<file path="config.mk">
export PLATFORM = asap7
export DESIGN_NAME = register
export DESIGN_NICKNAME = d
export VERILOG_FILES = /design/src/rtl/register.sv
export SDC_FILE = /design/constraint.sdc
export NUM_CORES = 1
export LEC_CHECK = 0
export BUFFER_PORTS_ARGS = -buffer_cell BUFx2_ASAP7_75t_R
export CAP_MARGIN = 20
export CORE_MARGIN = 1.5
export CORE_UTILIZATION = 45
export CORNER = TC
export CTS_CLUSTER_DIAMETER = 40
export CTS_CLUSTER_SIZE = 8
export DETAILED_ROUTE_END_ITERATION = 10
export PLACE_DENSITY = 0.75
export SYNTH_ARGS = -nofsm -noshare
export SYNTH_HDL_FRONTEND = slang
export SYNTH_SLANG_ARGS = --single-unit
</file>
<file path="constraint.sdc">
# times in ps, capacitances in fF
create_clock -name clk -period 141 [get_ports clk]
set_input_delay 7.05 -clock clk [delete_from_list [all_inputs] [get_ports clk]]
set_output_delay 7.05 -clock clk [all_outputs]
set_load 1 [all_outputs]
</file>
<file path="src/rtl/register.sv">
// register: WIDTH-bit load-enable storage register with asynchronous active-low reset.
// Optional feature: define REGISTER_PARITY_EN to add a registered even-parity output q_par.
// q (and q_par when present) come straight from flops, so there is no
// combinational path from d or en to any output.
module register #(
   parameter int unsigned      WIDTH       = 64,
   parameter logic [WIDTH-1:0] RESET_VALUE = '0
) (
   input  logic             clk,
   input  logic             reset,
   input  logic             en,
   input  logic [WIDTH-1:0] d,
   output logic [WIDTH-1:0] q
`ifdef REGISTER_PARITY_EN
   ,
   output logic             q_par
`endif
);

   // Reject unsupported widths at elaboration time.
   if (WIDTH < 1 || WIDTH > 1024) begin : g_width_check
      $error("register: WIDTH must be in the range 1 to 1024");
   end

   logic [WIDTH-1:0] q_d;

   // Next state: load d when enabled, otherwise hold.
   always_comb begin
      q_d = q;
      if (en) begin
         q_d = d;
      end
   end

   // Storage flops; reset takes effect immediately and overrides any pending load.
   always_ff @(posedge clk or negedge reset) begin
      if (!reset) begin
         q <= RESET_VALUE;
      end else begin
         q <= q_d;
      end
   end

`ifdef REGISTER_PARITY_EN
   localparam logic ResetParity = ^RESET_VALUE;

   logic q_par_q;

   // Parity is computed from the next state so it updates on the same edge as q.
   always_ff @(posedge clk or negedge reset) begin
      if (!reset) begin
         q_par_q <= ResetParity;
      end else begin
         q_par_q <= ^q_d;
      end
   end

   assign q_par = q_par_q;
`endif

endmodule

</file>
<file path="asap7_excerpts/config.mk">
# Excerpt of asap7/config.mk
# The design's config.mk overrides what is set with ?=.
export DONT_USE_CELLS          = *x1p*_ASAP7* *xp*_ASAP7*
export DONT_USE_CELLS          += SDF* ICG*
export MIN_ROUTING_LAYER       ?= M2
export MIN_CLK_ROUTING_LAYER   ?= M4
export MAX_ROUTING_LAYER       ?= M7
</file>
<file path="asap7_excerpts/tech.lef">
# Excerpt of asap7/lef/asap7_tech_1x_201209.lef
LAYER M2
  TYPE ROUTING ;
  DIRECTION HORIZONTAL ;
  WIDTH 0.018 ;
  PITCH 0.045 0.036 ;
END M2
LAYER M3
  TYPE ROUTING ;
  DIRECTION VERTICAL ;
  PITCH 0.036 ;
  WIDTH 0.018 ;
END M3
LAYER M4
  TYPE ROUTING ;
  DIRECTION HORIZONTAL ;
  PITCH 0.048 ;
  WIDTH 0.024 ;
END M4
LAYER M5
  TYPE ROUTING ;
  DIRECTION VERTICAL ;
  PITCH 0.048 ;
  WIDTH 0.024 ;
END M5
LAYER M6
  TYPE ROUTING ;
  DIRECTION HORIZONTAL ;
  PITCH 0.064 ;
  WIDTH 0.032 ;
END M6
LAYER M7
  TYPE ROUTING ;
  DIRECTION VERTICAL ;
  PITCH 0.064 ;
  WIDTH 0.032 ;
  TYPE ROUTING ;
  DIRECTION VERTICAL ;
END M7
# Excerpt of asap7/lef/asap7sc7p5t_28_R_1x_220121a.lef
SITE asap7sc7p5t
  CLASS CORE ;
  SIZE 0.054 BY 0.270 ;
END asap7sc7p5t
</file>
<file path="asap7_excerpts/setRC.tcl">
# Excerpt of asap7/setRC.tcl
# Resistance in kohm and capacitance in fF, per um of wire. Final timing uses extracted values instead.
set_layer_rc -layer M2 -resistance 4.62311E-02 -capacitance 1.84542E-01
set_layer_rc -layer M3 -resistance 3.63251E-02 -capacitance 1.53955E-01
set_layer_rc -layer M4 -resistance 2.03083E-02 -capacitance 1.89434E-01
set_layer_rc -layer M5 -resistance 1.93005E-02 -capacitance 1.71593E-01
set_layer_rc -layer M6 -resistance 1.18619E-02 -capacitance 1.76146E-01
set_layer_rc -layer M7 -resistance 1.25311E-02 -capacitance 1.47030E-01
set_wire_rc -signal -resistance 3.23151E-02 -capacitance 1.73323E-01
set_wire_rc -clock -resistance 5.13971E-02 -capacitance 1.44549E-01
</file>
<file path="asap7_excerpts/cells.lib">
/* An excerpt, not the whole library; the values are those that the flow read. Cells: for some kinds
   of gate, the type with the most total area after synthesis of run 1. Some cells of the worst
   setup path after layout of run 1 are included. Delay tables are given for some arcs of that path.
   Units and nominal conditions, the same in each file, are given once. Everything else is left out.
   */
/* asap7/lib/NLDM/asap7sc7p5t_AO_RVT_TT_nldm_211120.lib.gz */
library (asap7sc7p5t_AO_RVT_TT_nldm_211120) {
  delay_model : table_lookup;
  capacitive_load_unit (1,ff);
  leakage_power_unit : "1pW";
  time_unit : "1ps";
  voltage_unit : "1V";
  nom_temperature : 25;
  nom_voltage : 0.7;
  operating_conditions (PVT_0P7V_25C) {
    process : 1;
    temperature : 25;
    voltage : 0.7;
  }
  cell (AO21x2_ASAP7_75t_R) {
    area : 0.10206;
    leakage_power () {
      value : 173.034;
    }
    pin (Y) {
      direction : output;
      function : "(A1 * A2) + (B)";
      max_capacitance : 92.16;
    }
    pin (A1) {
      direction : input;
      capacitance : 0.556339;
    }
    pin (A2) {
      direction : input;
      capacitance : 0.5718;
    }
    pin (B) {
      direction : input;
      capacitance : 0.572446;
    }
  }
}
/* asap7/lib/NLDM/asap7sc7p5t_INVBUF_RVT_TT_nldm_220122.lib.gz */
library (asap7sc7p5t_INVBUF_RVT_TT_nldm_211120) {
  lu_table_template (delay_template_7x7_x1) {
    variable_1 : input_net_transition;
    variable_2 : total_output_net_capacitance;
  }
  cell (INVx1_ASAP7_75t_R) {
    area : 0.04374;
    pin (Y) {
      direction : output;
      function : "!A";
      max_capacitance : 46.08;
      timing () {
        related_pin : "A";
        timing_sense : negative_unate;
        timing_type : combinational;
        cell_rise (delay_template_7x7_x1) {
          index_1 ("5, 10, 20, 40, 80, 160, 320");
          index_2 ("0.72, 1.44, 2.88, 5.76, 11.52, 23.04, 46.08");
          values ( \
            "6.90715, 9.84125, 15.5755, 26.9756, 49.6911, 95.0852, 185.841", \
            "8.69936, 11.6159, 17.3129, 28.738, 51.4415, 96.774, 187.526", \
            "11.5932, 15.2686, 21.1646, 32.4575, 55.0418, 100.506, 191.151", \
            "15.6899, 20.6986, 28.2361, 39.9619, 62.513, 107.798, 198.791", \
            "21.0838, 28.1233, 38.7407, 54.3196, 77.9532, 123.03, 213.516", \
            "28.5652, 38.3047, 53.061, 74.7708, 106.1, 154.007, 243.749", \
            "38.8422, 52.0426, 72.259, 102.852, 146.785, 210.057, 305.864" \
          );
        }
      }
    }
    pin (A) {
      direction : input;
      capacitance : 0.619928;
    }
  }
}
/* asap7/lib/NLDM/asap7sc7p5t_SEQ_RVT_TT_nldm_220123.lib */
library (asap7sc7p5t_SEQ_RVT_TT_nldm_220123) {
  lu_table_template (delay_template_7x7) {
    variable_1 : input_net_transition;
    variable_2 : total_output_net_capacitance;
  }
  cell (DFFASRHQNx1_ASAP7_75t_R) {
    area : 0.37908;
    leakage_power () {
      value : 288.555;
    }
    pin (QN) {
      direction : output;
      function : "IQN";
      max_capacitance : 46.08;
      timing () {
        related_pin : "CLK";
        timing_sense : non_unate;
        timing_type : rising_edge;
        cell_fall (delay_template_7x7) {
          index_1 ("5, 10, 20, 40, 80, 160, 320");
          index_2 ("0.72, 1.44, 2.88, 5.76, 11.52, 23.04, 46.08");
          values ( \
            "52.3163, 58.133, 67.2161, 80.6453, 102.26, 141.037, 216.121", \
            "54.0278, 59.8579, 68.9454, 82.3745, 103.994, 142.767, 217.848", \
            "57.3852, 63.2169, 72.3062, 85.7377, 107.359, 146.133, 221.215", \
            "63.0432, 68.8819, 77.9739, 91.4094, 113.046, 151.79, 226.828", \
            "71.2421, 77.1001, 86.1947, 99.6339, 121.274, 160.028, 235.072", \
            "82.509, 88.3227, 97.4044, 110.844, 132.466, 171.227, 246.26", \
            "97.6352, 103.419, 112.47, 125.896, 147.549, 186.348, 261.403" \
          );
        }
      }
    }
    pin (CLK) {
      direction : input;
      capacitance : 0.462899;
    }
    pin (D) {
      direction : input;
      capacitance : 0.561679;
    }
    pin (RESETN) {
      direction : input;
      capacitance : 0.73979;
    }
    pin (SETN) {
      direction : input;
      capacitance : 1.07945;
    }
    ff (IQN,IQNN) {
      clear : "!SETN";
      clocked_on : "CLK";
      next_state : "!D";
      preset : "!RESETN";
    }
  }
}
/* asap7/lib/NLDM/asap7sc7p5t_SIMPLE_RVT_TT_nldm_211120.lib.gz */
library (asap7sc7p5t_SIMPLE_RVT_TT_nldm_211120) {
  cell (NOR2x1_ASAP7_75t_R) {
    area : 0.08748;
    leakage_power () {
      value : 82.0628;
    }
    pin (Y) {
      direction : output;
      function : "(!A * !B)";
      max_capacitance : 46.08;
    }
    pin (A) {
      direction : input;
      capacitance : 1.00136;
    }
    pin (B) {
      direction : input;
      capacitance : 1.01718;
    }
  }
}
</file>
---- Cells and area after synthesis of run 1, for the excerpt's cell types ----
cells by type
  cell             number  area of all instances (um2)
  DFFASRHQNx1      64      24.261
  AO21x2           56      5.715
  NOR2x1           64      5.599
  INVx1            64      2.799
  other types (5)  23      3.251
  all cells        271     41.626

---- Cell delays on the worst setup path of the routed design of run 1 ----
With extracted wires. A load is pins plus wire; the timer also models wire resistance, so a delay can differ from the table's value at that load.
start of the path
  path type ............................... reg-to-output
  clock arrival at the launching flip-flop .. 62.8 ps
arc by arc
  cell         timing arc  edge in and out  wire delay to the input (ps)  slew at the input (ps)  fanout  load (fF)  cell delay (ps)
  DFFASRHQNx1  CLK -> QN   rise -> fall     0.0                           34.4                    2       2.17       71.7
  INVx1        A -> Y      fall -> rise     0.3                           33.9                    1       0.72       14.4
  BUFx3        A -> Y      rise -> rise     0.1                           15.6                    1       1.26       18.6
at the end point
  data arrival time ....................... 168.1 ps
  data required time ...................... 134.0 ps
  slack ................................... -34.1 ps

==> flow_summary.yaml, run 1 <==
global_route:
  grt_pass1_vias: 3919
  grt_overflow: 0
  track_usage: 0.08833
  grt_max_degree: 65
  grt_pass1_wl_um: 1839
timing:
  holdWs_ps: 3.049
  finalHoldViolCount: 0
  max_slew_margin: 0.5288
  min_period_over_period: 1.242
  skew_ps: 0
  layout_setup_ws_ps: -34.14
  timing.fmax_ghz: 5.710
  worstMarginPinSlew_ps: 150.8
  grt_setup_unrepaired: "yes"
  period_needed_ps: 175.1
  drv_slew: 0
  setup_tns_ps: -2007
  finalSetupViolCount: 88
place:
  dp_slack_ps: 6.720
  dpl_cell_area_sq_um: 54.33
  gp_congestion: 0.5449
  numPortBuffers: 130
  dpl.hpwl_um: 681
cts:
  htreeDepth: 3
  clockBufferDepth: 2
  clock_latency_ps: 61
  clock_sinks: 64
  numCtsBuffers: 9
  cts_tree: "done"
  clockRootBuffer: "BUFx2"
  clk_pin_slew_ps: 34
final_layout:
  syn_to_final_growth_pct: 92.47
  regMostFlops: "q"
  layout-drive-gt1-share: 0.6680
  stdcell_area_sq_um: 80.12
  largest_reg_flops: 64
  top_regs: "q (64)"
  diodes: 0
  fin_nets: 812
synth:
  yosys.area.top_type: "DFFASRHQNx1"
  synth_top_area_frac: 0.5828
  yosysWarnings: 1
  netlist_instances: 271
  synth_fa_ha_area_frac: 0
  synth_comb_area_leader: "compound AO/OA/AOI/OAI gates"
  yosys_most_used_dff: "DFFASRHQNx1"
  synth_xor_area_frac: 0
  synth_seq_cells: 64
  synth.distinct_cells: 9
  synth.area.top_cells: "DFFASRHQNx1 58%, AO21x2 14%, NOR2x1 13%"
  seq_area_frac_synth: 0.5828
  synth_common_cells: "64 x DFFASRHQNx1, 64 x INVx1, 64 x NOR2x1, 56 x AO21x2, 8 x AO21x1"
  syn_area_per_cell_sq_um: 0.1536
  synth_simple_gate_area_share: 0.1345
  synth_compound_area_frac: 0.1541
  synthesis.area_sq_um: 41.63
  synthArstFlopShare: 1.000
pwr:
  power_frac_comb: 0.364
  ir_drop_uv: 7495
  p_leak_nw: 61.12
  sw_frac_of_total: 0.2981
  seqPwrFrac: 0.365
  intPower_mw: 0.9694
  total_power_mw: 1.381
  power_frac_clock: 0.271
  powerDensity_nw_per_um2: 17240
  power.switching_mw: 0.4118
detailed_routing:
  wl_m3_um: 843
  drt_iter0_drc: 66
  ant_nets: 0
  dr_wl_m4_um: 121
  route.vias.total: 4451
  routed_wl_um: 1480
  wl_per_cell_um: 1.805
  drt-m2-wl_um: 415
  drc_errors: 0
  first_pass_iters: 4
  vias_per_cell: 5.428
setup_path:
  arrival_ps: 168
  worstPathMaxFanout: 2
  r2r_setup_slack_ps: -16
  crit_path_end_kind: "primary output"
  timing.rr.start: "q[29]"
  cp_data_required_time_ps: 134
  reg2regPathDepth: 4
  critPathKind: "flip-flop to primary output"
  cp-start-kind: "flip-flop"
  r2r_end: "q[29]"
worst_hold_path:
  hold_path_depth: 4
  holdPathEnd: "q[5]"
  holdCritStartpoint: "en"
  holdCritPathClass: "input pin to flip-flop"
die:
  start_util: 0.4609
  io_pins: 131
  die_h_um: 12.62
  die-area_sq_um: 159.2
  core_sq_um: 90.32
  rows: 35
  die_w_um: 12.62
flow_run:
  max_cap_viol_count: 0
outcome:
  violations: "negative setup slack"
  outcome: "complete, but fails checks"
[logic make-up (layout without fill, tap and decap cells)]
family,after synthesis,after routing
simple gates,64,64
other cells,1,64
compound gates,64,64
flops,64,64
buf+inv,78,494
[final cells by class]
type / instances / area, sq um
tap: 70 / 2.041
clock buffer: 15 / 1.560
fill: 307 / 10.21
sequential: 64 / 24.26
clock inverter: 1 / 0.07290
timing repair buffer: 414 / 33.69
tie: 64 / 2.799
inverter: 64 / 2.799
multi-input combinational: 128 / 12.89
[worst max-delay path by stage]
stage	from	cells past startpoint	slack (ps)	end
5_1_grt	q[61]	2	-43	q[61]
3_3_place_gp	en	4	10	q[59]
2_1_floorplan	q[10]	2	34	q[10]
3_5_place_dp	en	4	7	q[59]
6_report	q[29]	2	-34	q[29]
4_1_cts	q[9]	2	-34	q[9]
[worst max-delay path, cell delays in order (launching register included)]
cell,delay [ps]
DFFASRHQNx1,72
INVx1,14
BUFx3,19
[power by group through the flow]
stage | Sequential, mW | Clock (mW) | Combinational (mW)
6_report | 0.504 | 0.375 | 0.503
4_1_cts | 0.501 | 0.373 | 0.396
3_3_place_gp | 0.521 | 0 | 0.245
2_1_floorplan | 0.517 | 0 | 0.153
3_5_place_dp | 0.521 | 0 | 0.247
5_1_grt | 0.506 | 0.389 | 0.523
[placed cells by master, fill, tap and decap left out]
master / synthesis / layout
BUFx10: 0 / 2
BUFx8: 0 / 2
NOR2x1: 64 / 49
AO21x2: 56 / 56
NOR2x2: 0 / 15
BUFx2: 0 / 269
BUFx4: 0 / 1
TIEHIx1: 1 / 64
INVx3: 0 / 1
BUFx3: 6 / 134
DFFASRHQNx1: 64 / 64
AO21x1: 8 / 8
BUFx6f: 1 / 21
INVx1: 64 / 64
[repair_timing]
action                                 CTS  global route
endpoints found under the hold margin  128           119
hold buffers                           121            77
setup endpoints to repair               64            66
resized for setup                       64            36
setup buffers                           55            25
[per-stage QoR]
step,std cells,utilization
2_1_floorplan,334,-
3_3_place_gp,527,0.6015
3_5_place_dp,527,0.6015
4_1_cts,719,0.7808
5_1_grt,820,0.8870
6_report,820,0.8870
[layer usage]
layer,track usage,up-vias,share of wire
M1,-,1685,-
M2,0.1605,2318,0.28
M3,0.1946,333,0.57
M4,0.02898,113,0.082
M5,0.04648,2,0.066
M6,0,0,0
M7,0,-,0
Note: power is estimated with default switching activity, not from simulation.
==> run 2, diff against run 1 <==
--- a/config.mk
+++ b/config.mk
@@ -8,12 +8,12 @@
 export BUFFER_PORTS_ARGS = -buffer_cell BUFx2_ASAP7_75t_R
 export CAP_MARGIN = 20
 export CORE_MARGIN = 1.5
-export CORE_UTILIZATION = 45
+export CORE_UTILIZATION = 30
 export CORNER = TC
 export CTS_CLUSTER_DIAMETER = 40
 export CTS_CLUSTER_SIZE = 8
 export DETAILED_ROUTE_END_ITERATION = 10
-export PLACE_DENSITY = 0.75
+export PLACE_DENSITY = 0.55
 export SYNTH_ARGS = -nofsm -noshare
 export SYNTH_HDL_FRONTEND = slang
 export SYNTH_SLANG_ARGS = --single-unit
==> run 2 against run 1 <==
Non-clock buffer count is 11 lower. Critical path type unchanged. Core utilization is 31 points lower. Global-route usage is 2.6 points lower. Maximum frequency is 3.2% higher. Sequential cell count stayed put. Power is 3.9% higher. Largest power group unchanged. The flow still finishes with violations (negative setup slack). Final area is 1.2% lower. Largest cell class unchanged.
==> flow_summary.yaml, run 2 (synthesis gave the netlist of run 1 again) <==
outcome:
  outcome: "complete, but fails checks"
  violations: "negative setup slack"
detailed_routing:
  first_pass_iters: 2
  drt_iter0_drc: 103
  routed_wl_um: 1213
  wl_per_cell_um: 1.470
  wl_m3_um: 593
  drt-m2-wl_um: 422
  vias_per_cell: 4.981
  drc_errors: 0
  dr_wl_m4_um: 113
  route.vias.total: 4109
  ant_nets: 0
cts:
  clock_latency_ps: 62
  cts_tree: "done"
  numCtsBuffers: 9
  clk_pin_slew_ps: 21
  clock_sinks: 64
  htreeDepth: 3
  clockRootBuffer: "BUFx4"
  clockBufferDepth: 2
final_layout:
  top_regs: "q (64)"
  final_common_cell: "BUFx2"
  layout.cells.most_common_list: "253 x BUFx2, 136 x BUFx3, 64 x INVx1, 64 x DFFASRHQNx1, 64 x TIEHIx1"
  regMostFlops: "q"
  largest_reg_flops: 64
  layout-drive-gt1-share: 0.6482
  syn_to_final_growth_pct: 90.16
  stdcell_area_sq_um: 79.15
  diodes: 0
  fin_nets: 801
worst_hold_path:
  hold_path_depth: 3
  holdPathEnd: "q[3]"
  holdCritStartpoint: "en"
  holdCritPathClass: "input pin to flip-flop"
timing:
  period_needed_ps: 169.6
  layout_setup_ws_ps: -28.64
  drv_slew: 0
  min_period_over_period: 1.203
  grt_setup_unrepaired: "yes"
  finalSetupViolCount: 80
  worstMarginPinSlew_ps: 133.0
  timing.fmax_ghz: 5.895
  finalHoldViolCount: 0
  skew_ps: 0
  setup_tns_ps: -1556
  max_slew_margin: 0.5843
setup_path:
  worstPathMaxFanout: 2
  cp-start-kind: "flip-flop"
  arrival_ps: 163
  timing.rr.start: "q[16]"
  cp_slowest_cell: "DFFASRHQNx1"
  crit_start: "q[9]"
  reg2regPathDepth: 4
  crit_path_cell_trace: "INVx1, BUFx3"
  r2r_end: "q[16]"
  r2r_setup_slack_ps: -6
  critPathTopFamily: "flip-flops"
  cp_data_required_time_ps: 134
  max_stage_delay_ps: 66
  crit_path_end_kind: "primary output"
  critPathKind: "flip-flop to primary output"
  path_buf_inv: 2
pwr:
  total_power_mw: 1.435
  ir_drop_uv: 8681
  powerDensity_nw_per_um2: 18130
  power.switching_mw: 0.3867
  power_frac_clock: 0.326
  p_leak_nw: 59.71
  sw_frac_of_total: 0.2695
  power_frac_comb: 0.323
  intPower_mw: 1.048
  seqPwrFrac: 0.351
global_route:
  grt_pass1_wl_um: 1722
  grt_pass1_vias: 3860
  grt_max_degree: 65
  grt_overflow: 0
  track_usage: 0.06252
place:
  dpl.hpwl_um: 705
  numPortBuffers: 130
  dp_slack_ps: 10.00
  gp_congestion: 0.5297
  dpl_cell_area_sq_um: 55.29
die:
  core_sq_um: 136.0
  start_util: 0.3060
  rows: 43
  die-area_sq_um: 218.4
  die_h_um: 14.78
  die_w_um: 14.78
  io_pins: 131
flow_run:
  max_cap_viol_count: 0
## run 2: cell count changes in the layout (fill, tap and decap cells not counted), sizes merged
cell | before | now
INV | 65 | 64
BUF | 429 | 419
## run 2: metrics by stage
step	hold slack, ps	instances	util
final	5.170	825	0.5818
after global routing	2.793	825	0.5818
after CTS	-35.57	736	0.5276
after detailed placement	31.30	546	0.4064
after global placement	30.69	546	0.4064
after floorplan	-14.11	334	-
## run 2: layout make-up
| cell class | count | area [sq um] |
|---|---|---|
| Sequential cell | 64 | 24.26 |
| Inverter | 64 | 2.799 |
| Fill cell | 709 | 56.89 |
| Multi-Input combinational cell | 128 | 12.25 |
| Clock buffer | 16 | 2.129 |
| Timing Repair Buffer | 403 | 32.41 |
| Tie cell | 64 | 2.799 |
| Tap cell | 86 | 2.508 |
## run 2: power by group through the flow
| stage | registers [mW] | clock network [mW] | logic [mW] |
|---|---|---|---|
| 2_1_floorplan | 0.517 | 0 | 0.153 |
| 5_1_grt | 0.506 | 0.497 | 0.486 |
| 3_5_place_dp | 0.522 | 0 | 0.253 |
| 6_report | 0.504 | 0.468 | 0.463 |
| 3_3_place_gp | 0.522 | 0 | 0.251 |
| 4_1_cts | 0.504 | 0.478 | 0.398 |
## run 2: timing repair
| action | 4_1_cts | 5_1_grt |
|---|---|---|
| setup endpoints to repair | 64 | 64 |
| resized for setup | 64 | 18 |
| pin swaps | 0 | 0 |
| endpoints found under the hold margin | 128 | 117 |
| hold buffers | 123 | 73 |
| setup buffers | 51 | 16 |
## run 2: tightest hold or removal path: stages
cell and delay (ps):
BUFx4 32, AO21x1 26, BUFx3 16
## run 2: worst max-delay path by stage
stage / slack [ps] / depth (start not counted) / to
floorplan: 34 / 2 / q[10]
global placement: 12 / 4 / q[23]
detailed placement: 10 / 4 / q[27]
CTS: -32 / 2 / q[3]
global route: -40 / 2 / q[9]
finish: -29 / 2 / q[9]
## run 2: layer usage
metal | up-vias | part of all wire | track usage
M7 | - | 0 | 0
M6 | 0 | 0 | 0
M5 | 0 | 0.069 | 0.03454
M4 | 81 | 0.093 | 0.02885
M3 | 224 | 0.49 | 0.1242
M2 | 2141 | 0.35 | 0.1201
M1 | 1663 | - | -
==> run 3, diff against run 2 <==
--- a/config.mk
+++ b/config.mk
@@ -14,6 +14,7 @@
 export CTS_CLUSTER_SIZE = 8
 export DETAILED_ROUTE_END_ITERATION = 10
 export PLACE_DENSITY = 0.55
+export REMOVE_ABC_BUFFERS = 1
 export SYNTH_ARGS = -nofsm -noshare
 export SYNTH_HDL_FRONTEND = slang
 export SYNTH_SLANG_ARGS = --single-unit
==> run 3 against run 2 <==
Final area increased by 1.4%. Wire length is 3.1% higher. The flow still finishes with violations (negative setup slack). Register-to-register slack worse by 5 ps. Non-clock buffer count grew 13. Die area unchanged. Hold slack better by 5.0 ps. Global-route usage increased by 0.14 points. Sequential share of layout area down 0.43 points.
==> flow_summary.yaml, run 3 (synthesis gave the netlist of run 1 again) <==
timing:
  holdWs_ps: 10.17
  layout_setup_ws_ps: -29.90
  grt_setup_unrepaired: "yes"
  skew_ps: 0
  timing.fmax_ghz: 5.851
  finalSetupViolCount: 89
  period_needed_ps: 170.9
  worstMarginPinSlew_ps: 125.9
  max_slew_margin: 0.6065
  finalHoldViolCount: 0
  drv_slew: 0
  min_period_over_period: 1.212
pwr:
  total_power_mw: 1.360
  powerDensity_nw_per_um2: 16940
  ir_drop_uv: 6925
  p_leak_nw: 60.75
global_route:
  grt_pass1_vias: 3860
  grt_pass1_wl_um: 1755
  track_usage: 0.06389
  grt_max_degree: 65
  grt_overflow: 0
final_layout:
  utilization: 0.5901
  final_common_cell: "BUFx2"
  largest_reg_flops: 64
  regMostFlops: "q"
  top_regs: "q (64)"
  final.fill_count: 692
  layout-drive-gt1-share: 0.6631
  fin_nets: 814
  syn_to_final_growth_pct: 92.85
  diodes: 0
  layout.cells.most_common_list: "258 x BUFx2, 144 x BUFx3, 64 x INVx1, 64 x DFFASRHQNx1, 64 x TIEHIx1"
  stdcell_area_sq_um: 80.28
detailed_routing:
  drt_iter0_drc: 105
  first_pass_iters: 4
  drc_errors: 0
  ant_nets: 0
  route.vias.total: 4245
  routed_wl_um: 1251
  vias_per_cell: 5.072
  wl_per_cell_um: 1.495
cts:
  clock_latency_ps: 61
  htreeDepth: 3
  clk_pin_slew_ps: 20
  numCtsBuffers: 9
  clockBufferDepth: 2
  clockRootBuffer: "BUFx4"
  clock_sinks: 64
  cts_tree: "done"
die:
  die-area_sq_um: 218.4
  rows: 43
  core_sq_um: 136.0
  die_w_um: 14.78
  die_h_um: 14.78
  start_util: 0.3060
  io_pins: 131
place:
  numPortBuffers: 130
  gp_congestion: 0.5246
  dp_slack_ps: 8.805
  dpl_cell_area_sq_um: 55.02
  dpl.hpwl_um: 709.7
setup_path:
  critPathKind: "flip-flop to primary output"
  cp-start-kind: "flip-flop"
  worstPathMaxFanout: 2
  crit_path_end_kind: "primary output"
  cp_data_required_time_ps: 134
  arrival_ps: 164
worst_hold_path:
  holdCritPathClass: "input pin to flip-flop"
flow_run:
  max_cap_viol_count: 0
outcome:
  violations: "negative setup slack"
  outcome: "complete, but fails checks"
## run 3: cell types whose count changed in the layout (fill, tap and decap cells not counted), sizes merged
cell,change
BUF,+12
## run 3: per-stage QoR
stage | TNS, ps | instances
floorplan | 0 | 320
global placement | 0 | 545
detailed placement | 0 | 545
CTS | -1631 | 740
global route | -2262 | 837
finish | -1605 | 837
## run 3: layout make-up
class                   count  area (sq um)  share of cell area
flip-flops and latches     64         24.26              0.3022
clock buffers              15         1.560             0.01943
repair buffers            416         33.69              0.4197
multi-input cells         128         12.66              0.1576
inverters                  64         2.799             0.03487
tie cells                  64         2.799             0.03487
well taps                  86         2.508             0.03124
## run 3: timing repair
item                       in CTS  in global routing
setup endpoints to repair      64                 64
hold endpoints to repair      128                120
setup buffers                  56                 25
hold buffers                  124                 72
resized for setup              64                 29
## run 3: metal layers
metal  share of wire  vias to the layer above  wire length [um]  GRT usage
M7                 0                        -                 0          0
M5             0.070                        0                87    0.03587
M3              0.50                      238               631     0.1247
M4             0.082                       87               102    0.02701
M6                 0                        0                 0          0
M1                 -                     1688                 -          -
M2              0.34                     2232               430     0.1273
## run 3: power by group
part | leakage [nW] | switching, mW | internal (mW)
Combinational | 47.8 | 0.178 | 0.309
Sequential | 11.1 | 0.0296 | 0.474
Clock | 1.82 | 0.180 | 0.189
Total | 60.7 | 0.388 | 0.972
## run 3: worst max-delay path: stages (launching register included)
cell and delay (ps):
DFFASRHQNx1 65, INVx1 16, BUFx3 20
## run 3: worst paths after layout
path / to / from / cells past startpoint / slack, ps
worst max-delay path: q[1] / q[1] / 2 / -30
worst min-delay path: q[61] / en / 3 / 10
worst max register to register: q[5] / q[5] / 4 / -11
worst min register to register: q[4] / q[4] / 3 / 90
max in group asynchronous: q[53] / reset / 6 / 64
min in group asynchronous: q[6] / reset / 5 / 12
